`src/rtl/life_pkg.sv`:
```
// Shared types and helpers for the Life row engine: FSM state encoding, Conway rule masks
// and the neighbour counter used by every cell.
package life_pkg;

  typedef enum logic [1:0] {
    S_EDIT,
    S_IDLE,
    S_EVAL,
    S_COMMIT
  } life_state_t;

  localparam logic [8:0] CONWAY_BIRTH   = 9'h008;
  localparam logic [8:0] CONWAY_SURVIVE = 9'h00C;

  function automatic logic [3:0] nbr_count(input logic [7:0] nbr);
    logic [3:0] cnt;
    cnt = '0;
    for (int k = 0; k < 8; k++) begin
      cnt = cnt + {3'b000, nbr[k]};
    end
    return cnt;
  endfunction

endpackage

```
`src/rtl/life_cell_next.sv`:
```
// Combinational next-state of one Life-like cell from its eight neighbours and the
// programmable birth/survive masks.
module life_cell_next
  import life_pkg::*;
(
  input  logic [7:0] nbr_i,
  input  logic       alive_i,
  input  logic [8:0] birth_mask_i,
  input  logic [8:0] survive_mask_i,
  output logic       next_o
);

  logic [3:0] cnt;

  always_comb begin
    cnt    = nbr_count(nbr_i);
    next_o = alive_i ? survive_mask_i[cnt] : birth_mask_i[cnt];
  end

endmodule

```
`src/rtl/life_row_engine.sv`:
```
// One row of WIDTH Life-like cells with edit cursor, step handshake and population summary.
// Define LIFE_AGE_EN to add the per-cell age output cell_age.
module life_row_engine
  import life_pkg::*;
#(
  parameter int unsigned WIDTH = 8,
  parameter int unsigned WRAP  = 1,
  parameter int unsigned GEN_W = 16,
  parameter int unsigned AGE_W = 4
) (
  input  logic                       clk,
  input  logic                       reset,
  input  logic                       game_state,
  input  logic                       step,
  input  logic [8:0]                 birth_mask,
  input  logic [8:0]                 survive_mask,
  input  logic [WIDTH-1:0]           row_above,
  input  logic [WIDTH-1:0]           row_below,
  input  logic [$clog2(WIDTH)-1:0]   cursor,
  input  logic                       user_toggle,
  output logic [WIDTH-1:0]           row_state,
  output logic                       busy,
  output logic                       step_done,
  output logic [GEN_W-1:0]           generation,
  output logic [$clog2(WIDTH+1)-1:0] alive_count,
  output logic                       stable
`ifdef LIFE_AGE_EN
  ,
  output logic [WIDTH*AGE_W-1:0]     cell_age
`endif
);

  localparam int unsigned CW = $clog2(WIDTH);
  localparam int unsigned AW = $clog2(WIDTH+1);

  life_state_t      state_q, state_d;
  logic [WIDTH-1:0] row_q, row_d, next_q, next_d, cell_next;
  logic [WIDTH-1:0] cur_sel, flip_mask;
  logic [GEN_W-1:0] gen_q, gen_d;
  logic [AW-1:0]    alive_q, alive_d;
  logic             key_q, key_prev_q, edit_flip;
  logic             step_done_q, step_done_d, stable_q, stable_d;

  // Edge-extended rows: slot 0 is column -1, slot WIDTH+1 is column WIDTH.
  logic [WIDTH+1:0] above_ext, below_ext, row_ext;

  always_comb begin
    above_ext = {(WRAP != 0) ? row_above[0] : 1'b0, row_above,
                 (WRAP != 0) ? row_above[WIDTH-1] : 1'b0};
    below_ext = {(WRAP != 0) ? row_below[0] : 1'b0, row_below,
                 (WRAP != 0) ? row_below[WIDTH-1] : 1'b0};
    row_ext   = {(WRAP != 0) ? row_q[0] : 1'b0, row_q,
                 (WRAP != 0) ? row_q[WIDTH-1] : 1'b0};
  end

  for (genvar i = 0; i < WIDTH; i++) begin : g_cell
    life_cell_next u_cell (
      .nbr_i          ({above_ext[i+2:i], below_ext[i+2:i], row_ext[i+2], row_ext[i]}),
      .alive_i        (row_q[i]),
      .birth_mask_i   (birth_mask),
      .survive_mask_i (survive_mask),
      .next_o         (cell_next[i])
    );
  end

  // Decoding the cursor one-hot makes out-of-range columns select nothing.
  always_comb begin
    edit_flip = (state_q == S_EDIT) && key_q && !key_prev_q;
    for (int i = 0; i < WIDTH; i++) begin
      cur_sel[i] = (cursor == CW'(i));
    end
    flip_mask = cur_sel & {WIDTH{edit_flip}};
  end

  always_comb begin
    state_d     = state_q;
    row_d       = row_q;
    next_d      = next_q;
    gen_d       = gen_q;
    stable_d    = stable_q;
    step_done_d = 1'b0;
    case (state_q)
      S_EDIT: begin
        if (flip_mask != '0) begin
          row_d    = row_q ^ flip_mask;
          stable_d = 1'b0;
        end
        if (game_state) state_d = S_IDLE;
      end
      S_IDLE: begin
        if (!game_state)  state_d = S_EDIT;
        else if (step)    state_d = S_EVAL;
      end
      S_EVAL: begin
        next_d  = cell_next;
        state_d = S_COMMIT;
      end
      S_COMMIT: begin
        row_d       = next_q;
        step_done_d = 1'b1;
        gen_d       = gen_q + GEN_W'(1);
        stable_d    = (next_q == row_q);
        state_d     = game_state ? S_IDLE : S_EDIT;
      end
      default: state_d = S_EDIT;
    endcase
  end

  always_comb begin
    alive_d = '0;
    for (int i = 0; i < WIDTH; i++) begin
      alive_d = alive_d + AW'(row_q[i]);
    end
  end

  always_ff @(posedge clk) begin
    if (reset) begin
      state_q     <= S_EDIT;
      row_q       <= '0;
      next_q      <= '0;
      gen_q       <= '0;
      alive_q     <= '0;
      stable_q    <= 1'b0;
      step_done_q <= 1'b0;
      key_q       <= 1'b0;
      key_prev_q  <= 1'b0;
    end else begin
      state_q     <= state_d;
      row_q       <= row_d;
      next_q      <= next_d;
      gen_q       <= gen_d;
      alive_q     <= alive_d;
      stable_q    <= stable_d;
      step_done_q <= step_done_d;
      key_q       <= user_toggle;
      key_prev_q  <= key_q;
    end
  end

`ifdef LIFE_AGE_EN
  logic [WIDTH-1:0][AGE_W-1:0] age_q, age_d;

  always_comb begin
    age_d = age_q;
    for (int i = 0; i < WIDTH; i++) begin
      if (flip_mask[i]) begin
        age_d[i] = row_q[i] ? '0 : AGE_W'(1);
      end else if (state_q == S_COMMIT) begin
        if (!next_q[i])            age_d[i] = '0;
        else if (!row_q[i])        age_d[i] = AGE_W'(1);
        else if (age_q[i] != '1)   age_d[i] = age_q[i] + AGE_W'(1);
      end
    end
  end

  always_ff @(posedge clk) begin
    if (reset) age_q <= '0;
    else       age_q <= age_d;
  end

  assign cell_age = age_q;
`endif

  assign row_state   = row_q;
  assign busy        = (state_q == S_EVAL) || (state_q == S_COMMIT);
  assign step_done   = step_done_q;
  assign generation  = gen_q;
  assign alive_count = alive_q;
  assign stable      = stable_q;

endmodule
```
`config.mk`:
```
export PLATFORM = ihp-sg13g2
export DESIGN_NAME = life_row_engine
export DESIGN_NICKNAME = d
export VERILOG_FILES = /design/src/rtl/life_pkg.sv /design/src/rtl/life_cell_next.sv /design/src/rtl/life_row_engine.sv
export SDC_FILE = /design/constraint.sdc
export NUM_CORES = 1
export LEC_CHECK = 0
export BUFFER_PORTS_ARGS = -buffer_cell sg13g2_buf_2
export CAP_MARGIN = 20
export CELL_PAD_IN_SITES_DETAIL_PLACEMENT = 1
export CELL_PAD_IN_SITES_GLOBAL_PLACEMENT = 1
export CORE_ASPECT_RATIO = 1.75
export CORE_MARGIN = 20
export CORE_UTILIZATION = 45
export CTS_CLUSTER_SIZE = 6
export DETAILED_ROUTE_END_ITERATION = 8
export PLACE_DENSITY = 0.87
export SYNTH_ARGS = -nofsm -noshare
export SYNTH_HDL_FRONTEND = slang
export SYNTH_SLANG_ARGS = --single-unit
```
`constraint.sdc`:
```
create_clock -name clk -period 2.3 [get_ports clk]
set_input_delay 0.23 -clock clk [delete_from_list [all_inputs] [get_ports clk]]
set_output_delay 0.23 -clock clk [all_outputs]
set_load 0.02 [all_outputs]
```
==> results.md, run 1 <==
- CTS Root Cell: buf_8
- CP endpoint kind: flip-flop
- Critical path fanouts, max: 5
- DRC errors left: 0
- Most frequent CP cell: mux4_1
- Layout Cells excl Fill: 830
- Initial antenna violation count: 0
- Register area: 2060 sq um
- ANT nets after route: 0
- Wire length per cell: 31.6 um
- Final setup violating endpoints: 0
- Core area: 21,500 sq um
- Synth top area cells: dfrbpq_1 (21%), mux4_1 (13%), xnor2_1 (9.1%)
- Port Buffers: 72
- Final Power: 2.48 mW
- Slew Limit Headroom: 81.6%
- Nature of the critical path startpoint: flip-flop
- Final TNS setup: 0 ns
- Tap cells: 0
- Post-Route WL: 26,300 um
- Average size of a mapped cell: 13.5 sq um
- Post-CTS Hold Buffers: 0
- Die Height: 236 um
- Area growth, synth to finish: 9.42%
- Cts bufs inserted: 9
- Core Util, Final: 50.2%
- Clk_skew: 0.00304 ns
- Register area share after synthesis: 20.9%
- Most frequent cells in the layout: nor2_1 (90), buf_2 (75), xnor2_1 (62)
- Metal2 Usage GRT: 29.7%
- Peak VDD IR: 3580 uV
- Cell area after synthesis: 9840 sq um
- Maximum clock rate: 466 MHz
- Leak pwr: 625 nW
- # Max-Cap Violations: 0
- Metal4 Resource Use GR: 1.47%
- Final worst path period share: 93.2%
- Clk buf depth: 2
- Max Slew Vio Count: 0
- Final Hold Vio Count: 0
- Vias per std cell: 6.97
- Die area: 35,800 sq um
- CTS tree: built
- Vias in the first global route: 5,440
- Largest net degree at the start of global routing: 9
- Routed length on Metal3: 8860 um
- Sum of routed wire segments on Metal2: 14,700 um
- # H-tree levels: 3
- Iteration-0 DRC count of the detailed router: 515
- Commonest non-fill, non-tap cell in the layout: nor2_1
- Clk slew on worst S/H paths: 0.03 ns
- Max-fanout violation count: 0
- Critical-path top delay cell: dfrbpq_1
- Rows: 51
- Yosys warns: 1
- Synth top area share: 20.9%
- Pwr dens: 231 nW/um^2
- Metal4 WL: 2640 um
- Distinct cells, synth: 35
- Busiest grt layer: Metal2
- Post-Synthesis Cells: 731
- Clock latency on the worst-skew pair: 0.18 ns
- CP Cell Sequence: inv_1 > nor2_1 > a221oi_1 > a21oi_1 > nor3_1 > nand3_1 > nand2_1 > mux4_1 > mux4_1 > a21o_1
- TritonRoute pass-1 iters: 7
- CTS sink count: 42
- Initial core utilization: 45.8%
- Post-DP HPWL: 22,100 um
- Fill cells: 1,599
- Total number of vias: 5,783
- Total GRT Usage: 9.83%
- I/O pins: 73
- Worst min path class: in -> reg
- Final GP Congestion: 0.564
- Tmin final: 2.14 ns
- # resized after CTS: 0
- ANT cells: 0
- Multi-input logic area: 6860 sq um
- Outcome: finished, final reports clean
- Critical path class: reg -> reg
- Worst-Margin Slew: 0.461 ns
- DP Cell Count: 814
- Worst path required time: 2.36 ns
- CP max stage delay: 0.28 ns
- First-pass GRT wire length: 39,500 um
- Layout Nets: 868
- Number of synthesized register bits: 42
- RSZ-0062 raised after global routing: no
- Remaining Overflow, GRT: 0
- Area leader, netlist: dfrbpq_1
- Layout cell share with drive strength beyond 1: 11.0%
- Die width: 152 um
- Reg2reg setup slack: 0.16 ns
- Arr. time, crit path: 2.20 ns
- Metal3 global-route usage: 11.0%
-- critical path, delay by kind of cell, from the launching register on --
family | cells | cell delay, ns
and+or+nand+nor | 4 | 0.60
AOI/OAI and AO/OA | 3 | 0.50
muxes | 2 | 0.47
DFF | 1 | 0.28
buffers and inverters | 1 | 0.19
-- metal layers --
layer | up-vias | part of all wire (%)
Metal1 | 2763 | -
Metal2 | 2686 | 56
Metal3 | 330 | 34
Metal4 | 4 | 10
Metal5 | - | 0.0076
-- cell usage after synthesis (all sizes together) --
library cell	n
nor2b	7
nand3b	5
and2	19
inv	29
nor4	8
nand2b	9
or3	8
xnor2	62
dfrbpq	42
nand2	44
nor3	25
o21ai	53
nand3	29
and4	4
a21o	20
a21oi	38
buf	92
or2	15
nor2	92
or4	1
a22oi	13
mux4	34
a221oi	19
and3	2
tiehi	1
xor2	29
nand4	15
mux2	16
-- path summary, 6_finish.rpt --
| kind | start | endpoint | depth (start not counted) |
|---|---|---|---|
| setup / recovery | row_state[1] | next_q[0] | 10 |
| hold / removal | user_toggle | key_q | 2 |
| setup reg to reg | row_state[1] | next_q[0] | 10 |
| hold reg to reg | key_q | key_prev_q | 2 |
-- cells by family after synthesis --
| kind of cell | after synthesis | synth area share (%) |
|---|---|---|
| AO/OA/AOI/OAI | 143 | 15.3 |
| XOR/XNOR | 91 | 13.4 |
| buffers and inverters | 121 | 9.29 |
| flip-flops | 42 | 20.9 |
| multiplexers | 50 | 16.1 |
| other | 1 | 0.0738 |
| AND/OR/NAND/NOR | 283 | 24.9 |
-- power by group --
part / total [mW] / internal (mW) / switching, mW
logic: 0.969 / 0.521 / 0.448
registers: 1.01 / 1.00 / 0.00881
clock network: 0.501 / 0.295 / 0.205
total: 2.48 / 1.82 / 0.662
-- cell type report --
| cell class | count | share of cell area (%) |
|---|---|---|
| multi-input combinational | 567 | 63.7 |
| clock inverter | 6 | 0.303 |
| tie | 42 | 2.83 |
| timing repair buffer | 135 | 10.6 |
| clock buffer | 9 | 1.97 |
| sequential | 42 | 19.1 |
| inverter | 29 | 1.48 |
-- stage by stage --
step                      cell area [sq um]  hold WS [ns]  setup slack [ns]
final                                 10800         0.216             0.156
after global routing                  10800         0.197            0.0289
after floorplan                       10100         0.252             0.395
after CTS                             10700         0.202             0.190
after global placement                10500         0.273             0.238
after detailed placement              10500         0.289             0.129
-- state kept, by name (all words and copies together), names as in the netlist --
signal / flops
generation: 16
next_q: 8
row_state: 8
alive_count: 4
state_q: 2
key_prev_q: 1
key_q: 1
stable: 1
step_done: 1
-- what timing repair did --
item	4_1_cts	5_1_grt
endpoints found under the hold margin	0	0
setup buffers	0	1
endpoints found under the setup margin	0	1
Power figures use the tool's default switching activity.
==> run 2, diff against run 1 <==
--- a/config.mk
+++ b/config.mk
@@ -15,6 +15,8 @@
 export CTS_CLUSTER_SIZE = 6
 export DETAILED_ROUTE_END_ITERATION = 8
 export PLACE_DENSITY = 0.87
+export RECOVER_POWER = 100
+export SETUP_SLACK_MARGIN = 0.4
 export SYNTH_ARGS = -nofsm -noshare
 export SYNTH_HDL_FRONTEND = slang
 export SYNTH_SLANG_ARGS = --single-unit
==> run 2 against run 1 <==
Critical path depth fell by 2. Global-route usage is 0.13 points higher. First-iteration DRC count is 1.6% lower. Count of clock-buffer cells in the layout stayed put. Cell area rose by 4.5%. Highest routed layer unchanged. Maximum frequency is 5.6% higher. Utilization grew 2.3 points. Setup slack better by 0.11 ns.
==> results.md, run 2 (synthesis results as in run 1) <==
- CTS tree: built (unchanged)
- CP top delay family: XOR/XNOR gates (was simple AND/OR/NAND/NOR gates)
- Most frequent cells in the layout: buf_1 (133), nor2_1 (91), xnor2_1 (62) (was nor2_1 (90), buf_2 (75), xnor2_1 (62))
- Arr. time, crit path: 2.09 ns (was 2.20 ns)
- # Max-Cap Violations: 0 (unchanged)
- Slew Limit Headroom: 87.2% (was 81.6%)
- Post-DP HPWL: 22,000 um (was 22,100 um)
- Cts bufs inserted: 9 (unchanged)
- R2R Path Start: row_state[6] (was row_state[1])
- Metal3 global-route usage: 11.2% (was 11.0%)
- Final setup violating endpoints: 0 (unchanged)
- Placed inst area: 10,500 sq um (about the same)
- Vias in the first global route: 5,631 (was 5,440)
- First-pass GRT wire length: 40,500 um (was 39,500 um)
- Fill cells: 1,609 (was 1,599)
- Iteration-0 DRC count of the detailed router: 507 (was 515)
- Max-fanout violation count: 0 (unchanged)
- Final worst path period share: 88.3% (was 93.2%)
- Remaining Overflow, GRT: 0 (unchanged)
- Final TNS setup: 0 ns (unchanged)
- CP endpoint kind: flip-flop (unchanged)
- CTS Root Cell: buf_8 (unchanged)
- Die width: 152 um (unchanged)
- Die area: 35,800 sq um (unchanged)
- Worst-Margin Slew: 0.321 ns (was 0.461 ns)
- Layout Nets: 926 (was 868)
- Max Slew Vio Count: 0 (unchanged)
- Port Buffers: 72 (unchanged)
- Initial antenna violation count: 0 (unchanged)
- WP buf/inv: 1 (unchanged)
- Vias per std cell: 7.09 (was 6.97)
- I/O pins: 73 (unchanged)
- Critical path fanouts, max: 8 (was 5)
- Die Height: 236 um (unchanged)
- # H-tree levels: 3 (unchanged)
- Reg2reg setup slack: 0.27 ns (was 0.16 ns)
- ANT cells: 0 (unchanged)
- Nature of the critical path startpoint: flip-flop (unchanged)
- Initial core utilization: 45.8% (unchanged)
- Tmin final: 2.03 ns (was 2.14 ns)
- CP Cell Sequence: xnor2_1 > xnor2_1 > xor2_1 > buf_1 > mux4_1 > mux4_1 > mux2_1 > a21o_1 (was inv_1 > nor2_1 > a221oi_1 > a21oi_1 > nor3_1 > nand3_1 > nand2_1 > mux4_1 > mux4_1 > a21o_1)
- Total number of vias: 6,296 (was 5,783)
- Clock latency on the worst-skew pair: 0.17 ns (was 0.18 ns)
- Total GRT Usage: 9.96% (was 9.83%)
- Wire length per cell: 32.4 um (was 31.6 um)
- Critical path class: reg -> reg (unchanged)
- Worst r2r path cells: 8 (was 10)
- ANT nets after route: 0 (unchanged)
- Tap cells: 0 (unchanged)
- Metal2 Usage GRT: 29.1% (was 29.7%)
- Clk buf depth: 2 (unchanged)
- CP Depth: 8 (was 10)
- Pwr dens: 229 nW/um^2 (was 231 nW/um^2)
- Peak VDD IR: 3080 uV (was 3580 uV)
- Core area: 21,500 sq um (unchanged)
- Register area: 2070 sq um (was 2060 sq um)
- CP max stage delay: 0.32 ns (was 0.28 ns)
- Metal4 Resource Use GR: 2.37% (was 1.47%)
- Rows: 51 (unchanged)
- CP Launch Point: row_state[6] (was row_state[1])
- TritonRoute pass-1 iters: 5 (was 7)
- Outcome: finished, final reports clean (unchanged)
- Maximum clock rate: 492 MHz (was 466 MHz)
- Busiest grt layer: Metal2 (unchanged)
- FF-to-FF End: next_q[5] (was next_q[0])
- DRC errors left: 0 (unchanged)
- Clk slew on worst S/H paths: 0.03 ns (about the same)
- Post-Route WL: 28,800 um (was 26,300 um)
- RSZ-0062 raised after global routing: yes (was no)
- CTS sink count: 42 (unchanged)
- Layout cell share with drive strength beyond 1: 9.80% (was 11.0%)
- Final GP Congestion: 0.574 (was 0.564)
- Multi-input logic area: 6900 sq um (was 6860 sq um)
- Critical-path top delay cell: dfrbpq_1 (unchanged)
- Commonest non-fill, non-tap cell in the layout: buf_1 (was nor2_1)
- Clk_skew: 0.00343 ns (was 0.00304 ns)
- Final Hold Vio Count: 0 (unchanged)
- Cell area after layout: 11,300 sq um (was 10,800 sq um)
- Largest net degree at the start of global routing: 9 (unchanged)
- Worst path required time: 2.36 ns (about the same)
- Max FFs per register: 16 (unchanged)
- Leak pwr: 585 nW (was 625 nW)
- Area growth, synth to finish: 14.3% (was 9.42%)
- Worst min path class: in -> reg (unchanged)
- Worst setup path end: next_q[5] (was next_q[0])
-- run 2: changes by cell type in the layout (fill, tap and decap cells not counted), moves of 3 or more --
cell,before,now
dfrbpq_2,0,6
buf_8,10,13
dfrbpq_1,42,36
buf_1,58,133
buf_2,75,55
-- run 2: area by class of cell --
class	count	area share, %
clock inverter	6	0.290
timing repair buffer	193	14.0
sequential	42	18.4
inverter	29	1.44
multi-input combinational	567	61.3
tie	42	2.71
clock buffer	9	1.89
-- run 2: stage by stage --
stage | util (%) | hold slack (ns) | cells | setup slack, ns | power [mW]
finish | 52.4 | 0.216 | 888 | 0.269 | 2.57
global route | 52.4 | 0.204 | 888 | 0.165 | 2.67
CTS | 51.1 | 0.204 | 849 | 0.372 | 2.50
detailed placement | 49.1 | 0.278 | 817 | 0.121 | 1.96
global placement | 49.1 | 0.273 | 817 | 0.207 | 1.91
floorplan | - | 0.252 | 772 | 0.408 | 1.81
-- run 2: repair_timing --
item                                   in CTS  in global routing
endpoints found under the hold margin       0                  0
hold buffers                                0                  0
setup buffers                              17                 39
setup endpoints to repair                  11                 10
pin swaps                                  15                 30
resized for setup                           9                 26
-- run 2: per-layer routing --
layer | routed length, um | vias to the layer above | part of all wire, %
Metal5 | 1 | - | 0.0035
Metal4 | 3400 | 2 | 12
Metal3 | 9880 | 399 | 34
Metal2 | 15500 | 3023 | 54
Metal1 | - | 2872 | -
-- run 2: how the worst min path moves through the flow --
stage	endpoint	startpoint	slack, ns	cells after the start
global placement	key_prev_q	key_q	0.27	2
detailed placement	key_prev_q	key_q	0.28	2
finish	key_q	user_toggle	0.22	2
global route	key_q	user_toggle	0.20	2
floorplan	key_prev_q	key_q	0.25	2
CTS	key_q	user_toggle	0.20	2
-- run 2: where the power goes --
group	internal, mW	switching, mW	total, mW
combinational	0.567	0.500	1.07
clock	0.295	0.194	0.490
sequential	1.01	0.00850	1.01
total	1.87	0.703	2.57
==> run 3, diff against run 2 <==
--- a/config.mk
+++ b/config.mk
@@ -14,7 +14,7 @@
 export CORE_UTILIZATION = 45
 export CTS_CLUSTER_SIZE = 6
 export DETAILED_ROUTE_END_ITERATION = 8
-export PLACE_DENSITY = 0.87
+export PLACE_DENSITY = 0.91
 export RECOVER_POWER = 100
 export SETUP_SLACK_MARGIN = 0.4
 export SYNTH_ARGS = -nofsm -noshare
==> run 3 against run 2 <==
Clock power barely moved. Sequential share of layout area rose by 0.17 points. Worst hold slack got worse by 0.0022 ns. Global-route usage fell by 0.48 points. First-iteration DRC count rose by 0.20%. Maximum frequency fell by 0.37%. Utilization fell by 0.66 points. Combinational power barely moved. Total power fell by 0.75%. Critical path depth rose by 3. Largest cell class unchanged. Largest power group unchanged.
==> results.md, run 3 (synthesis results as in run 1) <==
- Outcome: finished, final reports clean (unchanged)
- Post-Route WL: 27,000 um (was 28,800 um)
- Rows: 51 (unchanged)
- Multi-input logic area: 6880 sq um (was 6900 sq um)
- I/O pins: 73 (unchanged)
- RSZ-0062 raised after global routing: yes (unchanged)
- Clk slew on worst S/H paths: 0.03 ns (about the same)
- Fill cells: 1,597 (was 1,609)
- Tmin final: 2.04 ns (was 2.03 ns)
- Worst-Margin Slew: 0.325 ns (was 0.321 ns)
- Tap cells: 0 (unchanged)
- Max Slew Vio Count: 0 (unchanged)
- Layout cell share with drive strength beyond 1: 8.82% (was 9.80%)
- Maximum clock rate: 491 MHz (was 492 MHz)
- DP Cell Count: 822 (was 817)
- Vias in the first global route: 5,474 (was 5,631)
- Core area: 21,500 sq um (unchanged)
- Area growth, synth to finish: 12.9% (was 14.3%)
- Commonest non-fill, non-tap cell in the layout: buf_1 (unchanged)
- Post-CTS Hold Buffers: 0 (unchanged)
- Worst path required time: 2.36 ns (about the same)
- Pwr dens: 230 nW/um^2 (was 229 nW/um^2)
- Metal3 global-route usage: 11.7% (was 11.2%)
- Peak VDD IR: 4250 uV (was 3080 uV)
- Placed inst area: 10,500 sq um (about the same)
- Clk buf depth: 2 (unchanged)
- CTS Root Cell: buf_8 (unchanged)
- # H-tree levels: 3 (unchanged)
- Critical-path top delay cell: dfrbpq_1 (unchanged)
- Reg2reg setup slack: 0.26 ns (was 0.27 ns)
- Final worst path period share: 88.6% (was 88.3%)
- Port Buffers: 72 (unchanged)
- CTS tree: built (unchanged)
- TritonRoute pass-1 iters: 4 (was 5)
- Metal4 Resource Use GR: 0.884% (was 2.37%)
- Total GRT Usage: 9.48% (was 9.96%)
- ANT nets after route: 0 (unchanged)
- CP Cell Sequence: xnor2_1 > buf_2 > xnor2_1 > buf_1 > xnor2_1 > o21ai_1 > xnor2_1 > xnor2_1 > mux4_1 > mux2_1 > a21o_1 (was xnor2_1 > xnor2_1 > xor2_1 > buf_1 > mux4_1 > mux4_1 > mux2_1 > a21o_1)
- First-pass GRT wire length: 38,400 um (was 40,500 um)
- Metal2 Usage GRT: 27.6% (was 29.1%)
- # Max-Cap Violations: 0 (unchanged)
- Busiest grt layer: Metal2 (unchanged)
- Die area: 35,800 sq um (unchanged)
- Critical path class: reg -> reg (unchanged)
- Critical path fanouts, max: 7 (was 8)
- Slew Limit Headroom: 87.0% (was 87.2%)
- Initial antenna violation count: 0 (unchanged)
- CP endpoint kind: flip-flop (unchanged)
- Register area: 2060 sq um (was 2070 sq um)
- Remaining Overflow, GRT: 0 (unchanged)
- Max-fanout violation count: 0 (unchanged)
- Arr. time, crit path: 2.10 ns (was 2.09 ns)
- Leak pwr: 599 nW (was 585 nW)
- Vias per std cell: 6.76 (was 7.09)
- Post-DP HPWL: 20,700 um (was 22,000 um)
- Most frequent CP cell: xnor2_1
- Worst min path class: in -> reg (unchanged)
- DRC errors left: 0 (unchanged)
- Die Height: 236 um (unchanged)
- WP buf/inv: 2 (was 1)
- Cts bufs inserted: 9 (unchanged)
- Clock latency on the worst-skew pair: 0.18 ns (was 0.17 ns)
- Largest net degree at the start of global routing: 9 (unchanged)
- Max FFs per register: 16 (unchanged)
- Iteration-0 DRC count of the detailed router: 508 (was 507)
- Cell area after layout: 11,100 sq um (was 11,300 sq um)
- Final WS setup: 0.261 ns (was 0.269 ns)
- Layout Cells excl Fill: 873 (was 888)
- Worst slack, placed: 0.165 ns (was 0.121 ns)
- CTS sink count: 42 (unchanged)
- Initial core utilization: 45.8% (unchanged)
- CP max stage delay: 0.30 ns (was 0.32 ns)
- Final Hold Vio Count: 0 (unchanged)
- Final GP Congestion: 0.536 (was 0.574)
- CP top delay family: XOR/XNOR gates (unchanged)
- Wire length per cell: 30.9 um (was 32.4 um)
- Most frequent cells in the layout: buf_1 (119), nor2_1 (91), xnor2_1 (62) (was buf_1 (133), nor2_1 (91), xnor2_1 (62))
- Final setup violating endpoints: 0 (unchanged)
- Total number of vias: 5,905 (was 6,296)
- Clk_skew: 0.00495 ns (was 0.00343 ns)
- Nature of the critical path startpoint: flip-flop (unchanged)
- ANT cells: 0 (unchanged)
- Final TNS setup: 0 ns (unchanged)
- Layout Nets: 911 (was 926)
- Die width: 152 um (unchanged)
[run 3: per-layer routing]
| layer | up-vias | routed length, um |
|---|---|---|
| Metal4 | 2 | 2810 |
| Metal3 | 346 | 9710 |
| Metal2 | 2702 | 14400 |
| Metal5 | - | 36 |
| Metal1 | 2855 | - |
[run 3: timing repair]
| action | 4_1_cts | 5_1_grt |
|---|---|---|
| setup buffers | 13 | 23 |
| endpoints found under the setup margin | 9 | 11 |
| pin swaps | 10 | 22 |
| resized for setup | 4 | 24 |
| cloned | 0 | 0 |
[run 3: worst register-to-register path, stage delays in order, from the launching register on]
cell and delay, ns:
dfrbpq_1 0.30, xnor2_1 0.14, buf_2 0.13, xnor2_1 0.14
buf_1 0.12, xnor2_1 0.07, o21ai_1 0.19, xnor2_1 0.17
xnor2_1 0.15, mux4_1 0.26, mux2_1 0.13, a21o_1 0.12
[run 3: where the power goes]
part / switching (mW) / internal (mW)
clock: 0.193 / 0.295
combinational: 0.482 / 0.567
sequential: 0.00928 / 1.00
total: 0.685 / 1.87
[run 3: final cells by class]
class                   count  area share, %
repair buffers            178           13.1
tie cells                  42           2.74
clock inverters             6          0.294
flip-flops and latches     42           18.6
multi-input cells         567           61.9
clock buffers               9           1.91
inverters                  29           1.44
[run 3: per-stage QoR]
step	power [mW]	hold WS (ns)	utilization [%]
6_report	2.55	0.214	51.7
2_1_floorplan	1.81	0.252	-
3_5_place_dp	1.95	0.283	49.1
3_3_place_gp	1.92	0.271	49.1
5_1_grt	2.65	0.201	51.7
4_1_cts	2.49	0.203	51.0
[run 3: worst paths after layout]
kind	from	end	depth (start not counted)
max	row_state[4]	next_q[5]	11
min	user_toggle	key_q	2
max reg2reg	row_state[4]	next_q[5]	11
min reg2reg	key_q	key_prev_q	2
